[src/rtl/ag_ps2_rx.sv]
// Event FIFO for the PS/2 receiver: circular buffer with a head-of-queue view.
// Latency: a pushed entry is visible at the head one clk after the push edge.
// Backpressure: a push into a full FIFO is dropped and flagged, unless a pop happens in the same cycle.
module ag_ps2_rx_fifo #(
    parameter int WIDTH      = 10,
    parameter int DEPTH_LOG2 = 3
) (
    input  logic             clk,
    input  logic             rst_n,
    input  logic             push_vld,
    input  logic [WIDTH-1:0] push_dat,
    input  logic             pop_rdy,
    output logic             out_vld,
    output logic [WIDTH-1:0] out_dat,
    output logic             drop
);
    localparam int DEPTH = 1 << DEPTH_LOG2;

    logic [WIDTH-1:0]      mem [DEPTH];
    logic [DEPTH_LOG2-1:0] wr_ptr;
    logic [DEPTH_LOG2-1:0] rd_ptr;
    logic [DEPTH_LOG2:0]   count;
    logic                  full;
    logic                  do_pop;
    logic                  do_push;

    // Count can only reach DEPTH, so its MSB alone marks a full buffer.
    assign full    = count[DEPTH_LOG2];
    assign out_vld = (count != '0);
    assign do_pop  = pop_rdy & out_vld;
    // A simultaneous pop frees a slot, so a push into a full FIFO still lands.
    assign do_push = push_vld & (~full | do_pop);
    assign drop    = push_vld & full & ~do_pop;
    assign out_dat = mem[rd_ptr];

    // Entry storage; contents need no reset because count gates visibility.
    always_ff @(posedge clk) begin
        if (do_push) begin
            mem[wr_ptr] <= push_dat;
        end
    end

    // Pointer and occupancy bookkeeping; pointers wrap naturally modulo depth.
    always_ff @(posedge clk) begin
        if (!rst_n) begin
            wr_ptr <= '0;
            rd_ptr <= '0;
            count  <= '0;
        end else begin
            if (do_push) begin
                wr_ptr <= wr_ptr + 1'b1;
            end
            if (do_pop) begin
                rd_ptr <= rd_ptr + 1'b1;
            end
            case ({do_push, do_pop})
                2'b10:   count <= count + 1'b1;
                2'b01:   count <= count - 1'b1;
                default: count <= count;
            endcase
        end
    end
endmodule

// PS/2 device-to-host receiver: frames 11-bit words, checks parity/stop, folds E0/F0 prefixes into flags.
// Latency: key event pushed one clk after the edge that registers PS/2 clock low on the stop bit.
// Backpressure: none toward the keyboard; a full FIFO drops the new event and sets sticky ovf.
module ag_ps2_rx #(
    parameter int TIMEOUT    = 2000,
    parameter int DEPTH_LOG2 = 3
) (
    input  logic       clk,
    input  logic       rst_n,
    input  logic [1:0] ps2_bus,
    input  logic       ack,
    input  logic       clr_err,
    output logic       valid,
    output logic [7:0] code,
    output logic       ext,
    output logic       brk,
    output logic       perr,
    output logic       ferr,
    output logic       ovf
);
    typedef struct packed {
        logic       ext;
        logic       brk;
        logic [7:0] code;
    } key_evt_t;

    typedef enum logic [1:0] {
        S_IDLE,
        S_DATA,
        S_PARITY,
        S_STOP
    } state_t;

    localparam int            TW      = $clog2(TIMEOUT + 1);
    localparam logic [TW-1:0] TO_LAST = TW'(TIMEOUT - 1);

    // Input stage and edge detection
    logic c_q;
    logic c_p;
    logic d_q;
    logic fall;

    // Frame assembly
    state_t        state;
    logic [2:0]    bit_cnt;
    logic [7:0]    shreg;
    logic          par_bit;
    logic [TW-1:0] to_cnt;
    logic          ext_pend;
    logic          brk_pend;

    // Frame completion decode
    logic     stop_evt;
    logic     par_ok;
    logic     bad_par;
    logic     bad_stop;
    logic     byte_ok;
    logic     is_prefix;
    logic     timeout;
    logic     evt_push;
    key_evt_t evt;
    key_evt_t head;
    logic     fifo_drop;

    // Register the asynchronous bus once, and the clock line a second time for edge detection.
    always_ff @(posedge clk) begin
        if (!rst_n) begin
            c_q <= 1'b1;
            c_p <= 1'b1;
            d_q <= 1'b1;
        end else begin
            c_q <= ps2_bus[0];
            d_q <= ps2_bus[1];
            c_p <= c_q;
        end
    end

    assign fall = c_p & ~c_q;

    // The stop bit is evaluated in the same cycle it is sampled so the push lands one edge later.
    assign stop_evt  = fall && (state == S_STOP);
    // Odd parity: the nine bits together must hold an odd number of ones.
    assign par_ok    = ^{shreg, par_bit};
    assign bad_par   = stop_evt & ~par_ok;
    assign bad_stop  = stop_evt & par_ok & ~d_q;
    assign byte_ok   = stop_evt & par_ok & d_q;
    assign is_prefix = (shreg == 8'hE0) || (shreg == 8'hF0);
    // A fall in the same cycle wins over the timeout since it restarts the count anyway.
    assign timeout   = ~fall && (state != S_IDLE) && (to_cnt == TO_LAST);
    assign evt_push  = byte_ok & ~is_prefix;

    assign evt.ext  = ext_pend;
    assign evt.brk  = brk_pend;
    assign evt.code = shreg;

    // Frame FSM with mid-frame timeout, prefix folding and sticky error flags.
    always_ff @(posedge clk) begin
        if (!rst_n) begin
            state    <= S_IDLE;
            bit_cnt  <= '0;
            shreg    <= '0;
            par_bit  <= 1'b0;
            to_cnt   <= '0;
            ext_pend <= 1'b0;
            brk_pend <= 1'b0;
            perr     <= 1'b0;
            ferr     <= 1'b0;
        end else begin
            if (fall || (state == S_IDLE)) begin
                to_cnt <= '0;
            end else begin
                to_cnt <= to_cnt + 1'b1;
            end

            if (timeout) begin
                state <= S_IDLE;
            end else if (fall) begin
                case (state)
                    S_IDLE: begin
                        // A high data line here is a spurious edge; keep hunting for a start bit.
                        if (!d_q) begin
                            state   <= S_DATA;
                            bit_cnt <= '0;
                        end
                    end
                    S_DATA: begin
                        shreg   <= {d_q, shreg[7:1]};
                        bit_cnt <= bit_cnt + 1'b1;
                        if (bit_cnt == 3'd7) begin
                            state <= S_PARITY;
                        end
                    end
                    S_PARITY: begin
                        par_bit <= d_q;
                        state   <= S_STOP;
                    end
                    S_STOP: begin
                        state <= S_IDLE;
                    end
                    default: begin
                        state <= S_IDLE;
                    end
                endcase
            end

            // A corrupted frame may have been the key that completes a prefix, so forget pending prefixes.
            if (bad_par || bad_stop || timeout) begin
                ext_pend <= 1'b0;
                brk_pend <= 1'b0;
            end else if (byte_ok) begin
                if (shreg == 8'hE0) begin
                    ext_pend <= 1'b1;
                end else if (shreg == 8'hF0) begin
                    brk_pend <= 1'b1;
                end else begin
                    ext_pend <= 1'b0;
                    brk_pend <= 1'b0;
                end
            end

            perr <= bad_par | (perr & ~clr_err);
            ferr <= bad_stop | timeout | (ferr & ~clr_err);
        end
    end

    // Overflow is sticky and set-dominant over clr_err.
    always_ff @(posedge clk) begin
        if (!rst_n) begin
            ovf <= 1'b0;
        end else begin
            ovf <= fifo_drop | (ovf & ~clr_err);
        end
    end

    ag_ps2_rx_fifo #(
        .WIDTH      ($bits(key_evt_t)),
        .DEPTH_LOG2 (DEPTH_LOG2)
    ) u_evt_fifo (
        .clk      (clk),
        .rst_n    (rst_n),
        .push_vld (evt_push),
        .push_dat (evt),
        .pop_rdy  (ack),
        .out_vld  (valid),
        .out_dat  (head),
        .drop     (fifo_drop)
    );

    assign code = head.code;
    assign ext  = head.ext;
    assign brk  = head.brk;
endmodule
[config.mk]
export PLATFORM = asap7
export DESIGN_NAME = ag_ps2_rx
export DESIGN_NICKNAME = d
export VERILOG_FILES = /design/src/rtl/ag_ps2_rx.sv
export SDC_FILE = /design/constraint.sdc
export NUM_CORES = 1
export LEC_CHECK = 0
export BUFFER_PORTS_ARGS = -buffer_cell BUFx2_ASAP7_75t_R
export CELL_PAD_IN_SITES_DETAIL_PLACEMENT = 1
export CELL_PAD_IN_SITES_GLOBAL_PLACEMENT = 1
export CORE_MARGIN = 1.5
export CORE_UTILIZATION = 40
export CORNER = TC
export DETAILED_ROUTE_END_ITERATION = 16
export PLACE_DENSITY = 0.65
export SYNTH_ARGS = -nofsm -noshare
export SYNTH_HDL_FRONTEND = slang
export SYNTH_SLANG_ARGS = --single-unit
[constraint.sdc]
# times in ps, capacitances in fF
create_clock -name clk -period 1010 [get_ports clk]
set_input_delay 101 -clock clk [delete_from_list [all_inputs] [get_ports clk]]
set_output_delay 101 -clock clk [all_outputs]
set_load 1 [all_outputs]
* After elaboration in Yosys (flattened, before gate mapping) *
Memories as Yosys holds them, arrays and structs flattened. A register that Yosys moved wholly into a read port is not among the register bits.
Cells that the tools add are included.

operators by class
  $add $sub $neg = 6
  equality and inequality tests = 12
  muxes and demuxes = 13
  bitwise logic cells = 29
  reductions and logical operators = 22

operator list
  cell                     count
  $eq A8 B8 Y1 const B     2
  $and A1 B1 Y1            13
  $add A11 B1 Y11 const B  1
  $eq A11 B11 Y1 const B   1
  $not A1 Y1               11
  $add A3 B1 Y3 const B    3
  $mux W3                  3
  $reduce_and A3 Y1        3
  $reduce_xor A9 Y1        1
  $pmux W2 S4              1
  $pmux W4 S2              1
  $eq A2 B2 Y1 const B     3
  $ne A2 B2 Y1 const B     3
  $pmux W3 S2              1
  $reduce_bool A2 Y1       3
  $reduce_or A2 Y1         3
  $mux W1                  5
  $or A1 B1 Y1             5
  $add A4 B1 Y4 const B    1
  $eq A2 B1 Y1 const B     2
  $logic_or A1 B1 Y1       4
  $mux W2                  2
  $reduce_and A2 Y1        2
  $reduce_and A4 Y1        1
  other kinds (5)          7

word-level totals
  flip-flop bits (word level) = 43
  RAM bits = 80
  input bits = 6
  output and inout port bits = 14
  logic and storage cells = 99
  memories kept = 1

memory list
  name            depth  width  read ports  clocked after memory_dff  write ports  RTL line  source
  u_evt_fifo.mem  8      10     1           1                         1            19        logic [WIDTH-1:0] mem [DEPTH];

* Longest topological paths before layout *
Gate-level depths: netlist of run 1.

  depth in word-level cells = 9
  depth in mapped cells = 11
  depth with buffers taken out = 9

* Cells and area by module *
A second synthesis of run 1 with hierarchy kept.

unflattened totals
  cells, all modules = 669
  area total of the unflattened synthesis = 87.159 um^2

modules (own cells, without submodules)
  module          instances  cells an instance  area an instance (um^2)
  ag_ps2_rx_fifo  1          496                63.933
  ag_ps2_rx       1          173                23.226

* Least setup slack after synthesis of run 1 *
Ideal clock, no wire load.

  path kind = reg-to-reg
  start point = reg shreg[3]
  end point = reg u_evt_fifo.count[2]
  setup time = 19.4 ps
  arrival time = 358.9 ps
  required time = 990.6 ps
  path slack = 631.7 ps
  cell stages (with the launch flop) = 12
  buffers on the path = 2
  cells stage by stage = DFFHQNx1 XNOR2x2 XNOR2x1 XNOR2x1 XOR2x2 BUFx4f OA21x2 BUFx3 FAx1 AND3x1 AO22x1 AO21x1

on the way
  cells in the longest elaborated chain, start to end = 7
  elaborated cells on any way between the ends = 13
  those cells by class = 4 x eq/ne; 1 x mux; 5 x bitwise; 3 x reduce/logical

ends and longest elaborated chain
  item                                                        RTL line  source
  start, declared                                             110       logic [7:0] shreg;
  start signal, assigned                                      191       shreg <= {d_q, shreg[7:1]};
  $reduce_xor A9 Y1 / $eq A8 B8 Y1 (equally long branches)    147, 151
  $and A1 B1 Y1 / $logic_or A1 B1 Y1 (equally long branches)  150, 151
  $and A1 B1 Y1 / $not A1 Y1 (equally long branches)          150, 154
  $and A1 B1 Y1 *                                             154       assign evt_push = byte_ok & ~is_prefix;
  $and A1 B1 Y1 *                                             32        assign do_push = push_vld & (~full | do_pop);
  $eq A2 B1 Y1 / $eq A2 B2 Y1 (equally long branches)         56        case ({do_push, do_pop})
  $pmux W4 S2 / $reduce_bool A2 Y1 (equally long branches)    n/a
  end signal, assigned                                        57        2'b10: count <= count + 1'b1;
  end signal, assigned                                        58        2'b01: count <= count - 1'b1;
  end signal, assigned                                        59        default: count <= count;
  end, declared                                               22        logic [DEPTH_LOG2:0] count;

Mark *: on every way between the ends. The rest lies on a longest branch, timed or not.
A chain may end at the register's enable or synchronous reset.

==> metrics, run 1 <==
status=finished clean; Critical Path Start Type=register; final net count=~660; worst vdd ir=0.001323 V; CTS max path bufs=2; final setup violation count=0; FP Rows=53; CTS tree=built; fin crit share=0.5558; wl on M2=745 um; max_cap viols=0; share of post-route cells with drive strength above 1=0.3508; Total GRT Usage=0.06630; TritonRoute pass-1 iters=4; fin. max-slew vios=0; clock sink count=126; Arrival @ worst endpoint=between 400 and 500 ps; starting density of the core=0.4097; DRC errors left=0; Clock Skews=5.245 ps; n_diodes=0; Initial DRC Count=78; critical path required time=909 ps; largest net degree at the start of global routing=52; Final ANT Viol Nets=0; Die ar.=310.4 um2; routed length on M4=72 um; syn avg cell area=about 0.13 um2; fin cells=between 700 and 800; flop2flop setup slack=588 ps; Syn Std Cell Area=85.48 um2; core area=208.6 um2; post-route cell area=between 90 and 100 um2; P&R area growth vs syn=7.896%; Final HPWL DP=1115 um; wire length on M3=789 um; Final Hold Fails=0; crit path kind=reg -> out; Die X=17.62 um; first-pass GRT wire length=2600 um; Final GP Congestion=0.5578; total power=0.3817 mW; placed cell areas=about 87 um2; Syn. warnings=1; register area share after synthesis=0.4298; port buffer count=19; Root Buffer=BUFx4; vias in the first global route=around 5200; cell count after placement=742; Post-Syn Nets=between 600 and 700; total gr overflow=0; Vias per Instance=6.974; CTS clock-pin slew for the worst setup and hold paths=14 ps; Mapped Cells=656; Setup TNS=0 ps; Vert. Die Dim=17.62 um; Achievable Freq=1781 MHz; top layer in use=M5; RSZ-0062 raised after global routing=false; worst-margin pin slew=239.9 ps; Period minus WS final=561.4 ps; Netlist cell types=30; DR WL/cell=2.100 um; pwr dens=4139 nW/um2; Vias=around 5400; final wirelength=about 1600 um; Worst Hold Class=in -> reg; Post CTS Setup Buffer Count=0; I/O pins=20; post-cts resize count=0; #FFs+latches synth=126; Rel. slew slack=0.2504; CTS Hold Buffers Added=0; CTS Buf Count=17; H-tree Lvls=4; crit path max fanout=51; Leak Pwr=between 80 and 90 nW; clock latency on the worst-skew pair=84 ps; Worst Setup End Kind=output port
worst max-delay path, stage by stage (launching register included):
cell and delay (ps):
DFFHQNx2 137, INVx1 80, OA211x2 68, AO21x1 26, OA21x2 26, BUFx2 20
final cells by class:
cell class                      count  area, um2
Sequential cell                   126      36.76
Tap cell                          106      3.091
Inverter                           59      2.581
Clock buffer                       29      5.220
Fill cell                        1281      116.4
Timing Repair Buffer               20      1.473
Multi-Input combinational cell    431      42.97
Clock inverter                      2     0.1458
where the power goes:
group / total [mW] / switching [mW] / internal (mW)
clock network: 0.163 / 0.0583 / 0.104
registers: 0.159 / 0.00618 / 0.153
logic: 0.0602 / 0.0278 / 0.0323
total: 0.382 / 0.0923 / 0.289
cell usage after synthesis:
| cell | n | share of area |
|---|---|---|
| NOR2x1 | 2 | 0.0020 |
| BUFx3 | 6 | 0.0061 |
| NOR3x1 | 1 | 0.0019 |
| XOR2x2 | 6 | 0.011 |
| BUFx6f | 2 | 0.0034 |
| DFFHQNx1 | 126 | 0.43 |
| AND4x1 | 2 | 0.0024 |
| OAI22x1 | 2 | 0.0034 |
| AO21x1 | 16 | 0.016 |
| AOI221x1 | 1 | 0.0024 |
| AND5x1 | 1 | 0.0014 |
| INVx1 | 59 | 0.030 |
| AND2x2 | 14 | 0.014 |
| OR3x1 | 29 | 0.030 |
| OAI21x1 | 16 | 0.022 |
| OA211x2 | 44 | 0.060 |
| OA21x2 | 91 | 0.11 |
| AND3x1 | 16 | 0.016 |
| BUFx4f | 1 | 0.0014 |
| XNOR2x2 | 7 | 0.013 |
| OR2x2 | 20 | 0.020 |
| BUFx2 | 31 | 0.026 |
| NAND3x1 | 1 | 0.0019 |
| AOI21x1 | 6 | 0.0082 |
| AO22x1 | 1 | 0.0015 |
| OR5x1 | 6 | 0.0082 |
| OR4x1 | 8 | 0.0096 |
| NAND2x1 | 138 | 0.14 |
| FAx1 | 1 | 0.0024 |
| XNOR2x1 | 2 | 0.0041 |
cell families after synthesis:
logic type / count (synthesis) / synth area share
buffers and inverters: 99 / 0.06754
adder cells (fa/ha/maj): 1 / 0.002388
AND/OR/NAND/NOR: 238 / 0.2494
AO/OA/AOI/OAI: 177 / 0.2224
flip-flops: 126 / 0.4298
XOR/XNOR: 15 / 0.02848
cell usage in the layout (no fill, tap or decap), types with 2 or more instances in the layout:
master | Yosys | final
BUFx10 | 0 | 20
AND4x1 | 2 | 2
NAND2x1 | 138 | 138
NOR2x1 | 2 | 2
AO21x1 | 16 | 16
OR3x1 | 29 | 29
OAI22x1 | 2 | 2
XNOR2x2 | 7 | 7
OA21x2 | 91 | 91
OAI21x1 | 16 | 16
DFFHQNx1 | 126 | 125
OR5x1 | 6 | 6
INVx3 | 0 | 2
OR4x1 | 8 | 8
BUFx4f | 1 | 2
OR2x2 | 20 | 20
BUFx2 | 31 | 24
AOI21x1 | 6 | 6
INVx1 | 59 | 59
XNOR2x1 | 2 | 2
XOR2x2 | 6 | 6
AND3x1 | 16 | 16
AND2x2 | 14 | 14
OA211x2 | 44 | 44
metal layers:
metal | GRT usage | up-vias
M1 | - | 2185
M2 | 0.1573 | 3048
M3 | 0.1310 | 140
M4 | 0.02115 | 18
M5 | 0.01301 | 0
M6 | 0 | 0
M7 | 0 | -
sequential cells by signal, summed over array words and instances, names as in the netlist, named ones only:
name,flops
u_evt_fifo.rd_ptr,3
to_cnt,11
brk_pend,1
bit_cnt,3
ovf,1
u_evt_fifo.wr_ptr,3
c_p,1
u_evt_fifo.count,4
ferr,1
c_q,1
shreg,8
d_q,1
state,2
ext_pend,1
u_evt_fifo.mem,80
perr,1
par_bit,1
final timing paths:
kind	from	endpoint	cells after the start
worst max-delay path	register	code[0]	5
worst min-delay path	ps2_bus[0]	c_q$_SDFF_PN1_	2
worst max register to register	shreg[3]$_SDFFE_PN0P_	u_evt_fifo.mem[7][9]$_DFFE_PP_	7
worst min register to register	c_q$_SDFF_PN1_	c_p$_SDFF_PN1_	1
stage by stage:
stage          hold slack, ps  utilization  setup slack (ps)
2_1_floorplan           52.53            -             631.7
3_3_place_gp            54.19       0.4164             537.0
3_5_place_dp            54.91       0.4164             535.8
4_1_cts                 38.53       0.4421             443.9
5_1_grt                 35.08       0.4421             424.0
6_report                40.26       0.4421             448.6
Note: power is estimated with default switching activity, not from simulation.
==> run 2: changes to the inputs <==
--- a/config.mk
+++ b/config.mk
@@ -12,7 +12,7 @@
 export CORE_UTILIZATION = 40
 export CORNER = TC
 export DETAILED_ROUTE_END_ITERATION = 16
-export PLACE_DENSITY = 0.65
+export PLACE_DENSITY = 0.68
 export SYNTH_ARGS = -nofsm -noshare
 export SYNTH_HDL_FRONTEND = slang
 export SYNTH_SLANG_ARGS = --single-unit
==> constraint.sdc (replaced) <==
# times in ps, capacitances in fF
create_clock -name clk -period 460 [get_ports clk]
set_input_delay 46 -clock clk [delete_from_list [all_inputs] [get_ports clk]]
set_output_delay 46 -clock clk [all_outputs]
set_load 1 [all_outputs]
==> run 2 against run 1 <==
Against the previous run: register-to-register slack got worse by 510 ps; hold slack lost 36 ps; highest routed layer unchanged; non-clock buffer count grew 15; critical endpoint is now code[2]; via count increased by 1.2%; sequential cell count is the same; die area unchanged; worst setup slack worse by 420 ps; combinational power increased by 120%; critical path depth stayed put; largest cell class unchanged; global-route usage rose by 0.078 points; cell count grew 2.1%.
==> metrics, run 2 (synthesis results as in run 1) <==
worst vdd ir=roughly 0.0023 V; status=finished clean; Clock Skews=9.040 ps; R2R cell count=9; Final HPWL DP=between 1000 and 1500 um; max_cap viols=0; Hold Path Origin=rst_n; n_diodes=0; I/O pins=20; Filler cells=~1300; reg-to-reg critical path endpoint=u_evt_fifo.count[2]$_SDFFE_PN0P_; fin crit share=0.9463; post-cts resize count=0; Hold Path Cell Cnt=2; CTS clock-pin slew for the worst setup and hold paths=16 ps; largest register by flop count=u_evt_fifo.mem; Leak Pwr=85.79 nW; P&R area growth vs syn=10.30%; final setup violation count=0; Critical Path Start Type=register; max FFs per register=80; port buffer count=19; H-tree Lvls=4; Initial DRC Count=74; Rel. slew slack=0.4038; Reg-to-Reg Start=shreg[1]$_SDFFE_PN0P_; clock sink count=126; max incr delay on CP=about 100 ps; Root Buffer=BUFx4; CTS tree=built; FP Rows=53; Reg area=36.76 um2; Die ar.=310.4 um2; Final GP Congestion=0.5425; fin. max-slew vios=0; DR WL/cell=2.095 um; final net count=677; area of the multi-input gates=42.97 um2; Die X=17.62 um; Total GRT Usage=0.06707; DRC errors left=0; post-route cell area=between 90 and 100 um2; first-pass GRT wire length=2643 um; Largest regs=u_evt_fifo.mem: 80 flops, to_cnt: 11 flops, shreg: 8 flops; pwr dens=9362 nW/um2; Hold WS=4.111 ps; Worst Setup End Kind=output port; worst-margin pin slew=190.8 ps; crit path kind=reg -> out; Vias=5454; final wirelength=1653 um; slowest CP cell=DFFHQNx2; placed cell areas=87.80 um2; Period minus WS final=435.3 ps; vias in the first global route=5333; worst path cell trace=INVx1, OA211x2, AO21x1, OA21x2, BUFx2; total power=0.8827 mW; Worst Hold Class=in -> reg; Setup TNS=0 ps; hold endpoint=c_p$_SDFF_PN1_; RSZ-0062 raised after global routing=false; starting density of the core=0.4097; share of post-route cells with drive strength above 1=0.3660; CTS Buf Count=17; largest net degree at the start of global routing=around 40; crit path max fanout=23; Vert. Die Dim=17.62 um; Arrival @ worst endpoint=between 300 and 400 ps; TritonRoute pass-1 iters=4; Final ANT Viol Nets=0; Vias per Instance=approximately 6.9; core area=208.6 um2; total gr overflow=0; Achievable Freq=2297 MHz; clock latency on the worst-skew pair=87 ps; critical path required time=414 ps; most frequent cells in the layout=138 x NAND2x1, 125 x DFFHQNx1, 91 x OA21x2; CTS max path bufs=2; flop2flop setup slack=78 ps; Final Hold Fails=0; fin util=0.4519; commonest non-fill, non-tap cell in the layout=NAND2x1
run 2: changes by cell type in the layout (fill, tap and decap cells not counted), sizes merged:
cell	change
BUF	+15
INV	+1
run 2: power breakdown:
| group | switching (mW) | internal [mW] | leakage [nW] |
|---|---|---|---|
| clock | 0.136 | 0.265 | 9.05 |
| sequential | 0.0132 | 0.335 | 28.4 |
| combinational | 0.0618 | 0.0718 | 48.3 |
run 2: per-layer routing:
metal	vias up	wire length (um)	global-route usage
M7	-	0	0
M6	0	0	0
M5	0	19	0.01498
M4	17	65	0.01809
M3	142	837	0.1380
M2	3079	731	0.1539
M1	2216	-	-
run 2: final cells by class:
type,count,share of cell area
Tap cell,106,0.03278
Clock inverter,3,0.002938
Inverter,59,0.02737
Timing Repair Buffer,35,0.02938
Sequential cell,126,0.3898
Multi-Input combinational cell,431,0.4557
Clock buffer,29,0.06201
run 2: metrics by stage:
| step | setup WS, ps | cells |
|---|---|---|
| after detailed placement | 83.66 | 752 |
| after global placement | 91.69 | 752 |
| after floorplan | 81.72 | 656 |
| final | 24.68 | 789 |
| after global routing | 9.066 | 789 |
| after CTS | 22.04 | 787 |
run 2: worst max-delay path, delay by kind of cell (launching register included):
| kind | cells | cell delay [ps] |
|---|---|---|
| buffers and inverters | 2 | 79 |
| flip-flops | 1 | 104 |
| AO/OA/AOI/OAI | 3 | 112 |
run 2: worst max path at each step:
stage                           from                          endpoint  slack (ps)  cells after the start
4_1_cts                     register                           code[2]          22                      5
2_1_floorplan  shreg[3]$_SDFFE_PN0P_  u_evt_fifo.count[2]$_SDFFE_PN0P_          82                     11
3_5_place_dp   shreg[1]$_SDFFE_PN0P_  u_evt_fifo.count[2]$_SDFFE_PN0P_          84                      9
3_3_place_gp   shreg[3]$_SDFFE_PN0P_  u_evt_fifo.count[2]$_SDFFE_PN0P_          92                      9
5_1_grt                     register                           code[5]           9                      5
6_report                    register                           code[2]          25                      5
run 2: repair_timing:
item                      in CTS  in global routing
hold buffers                   3                  2
setup buffers                  0                  0
hold endpoints to repair       5                  2
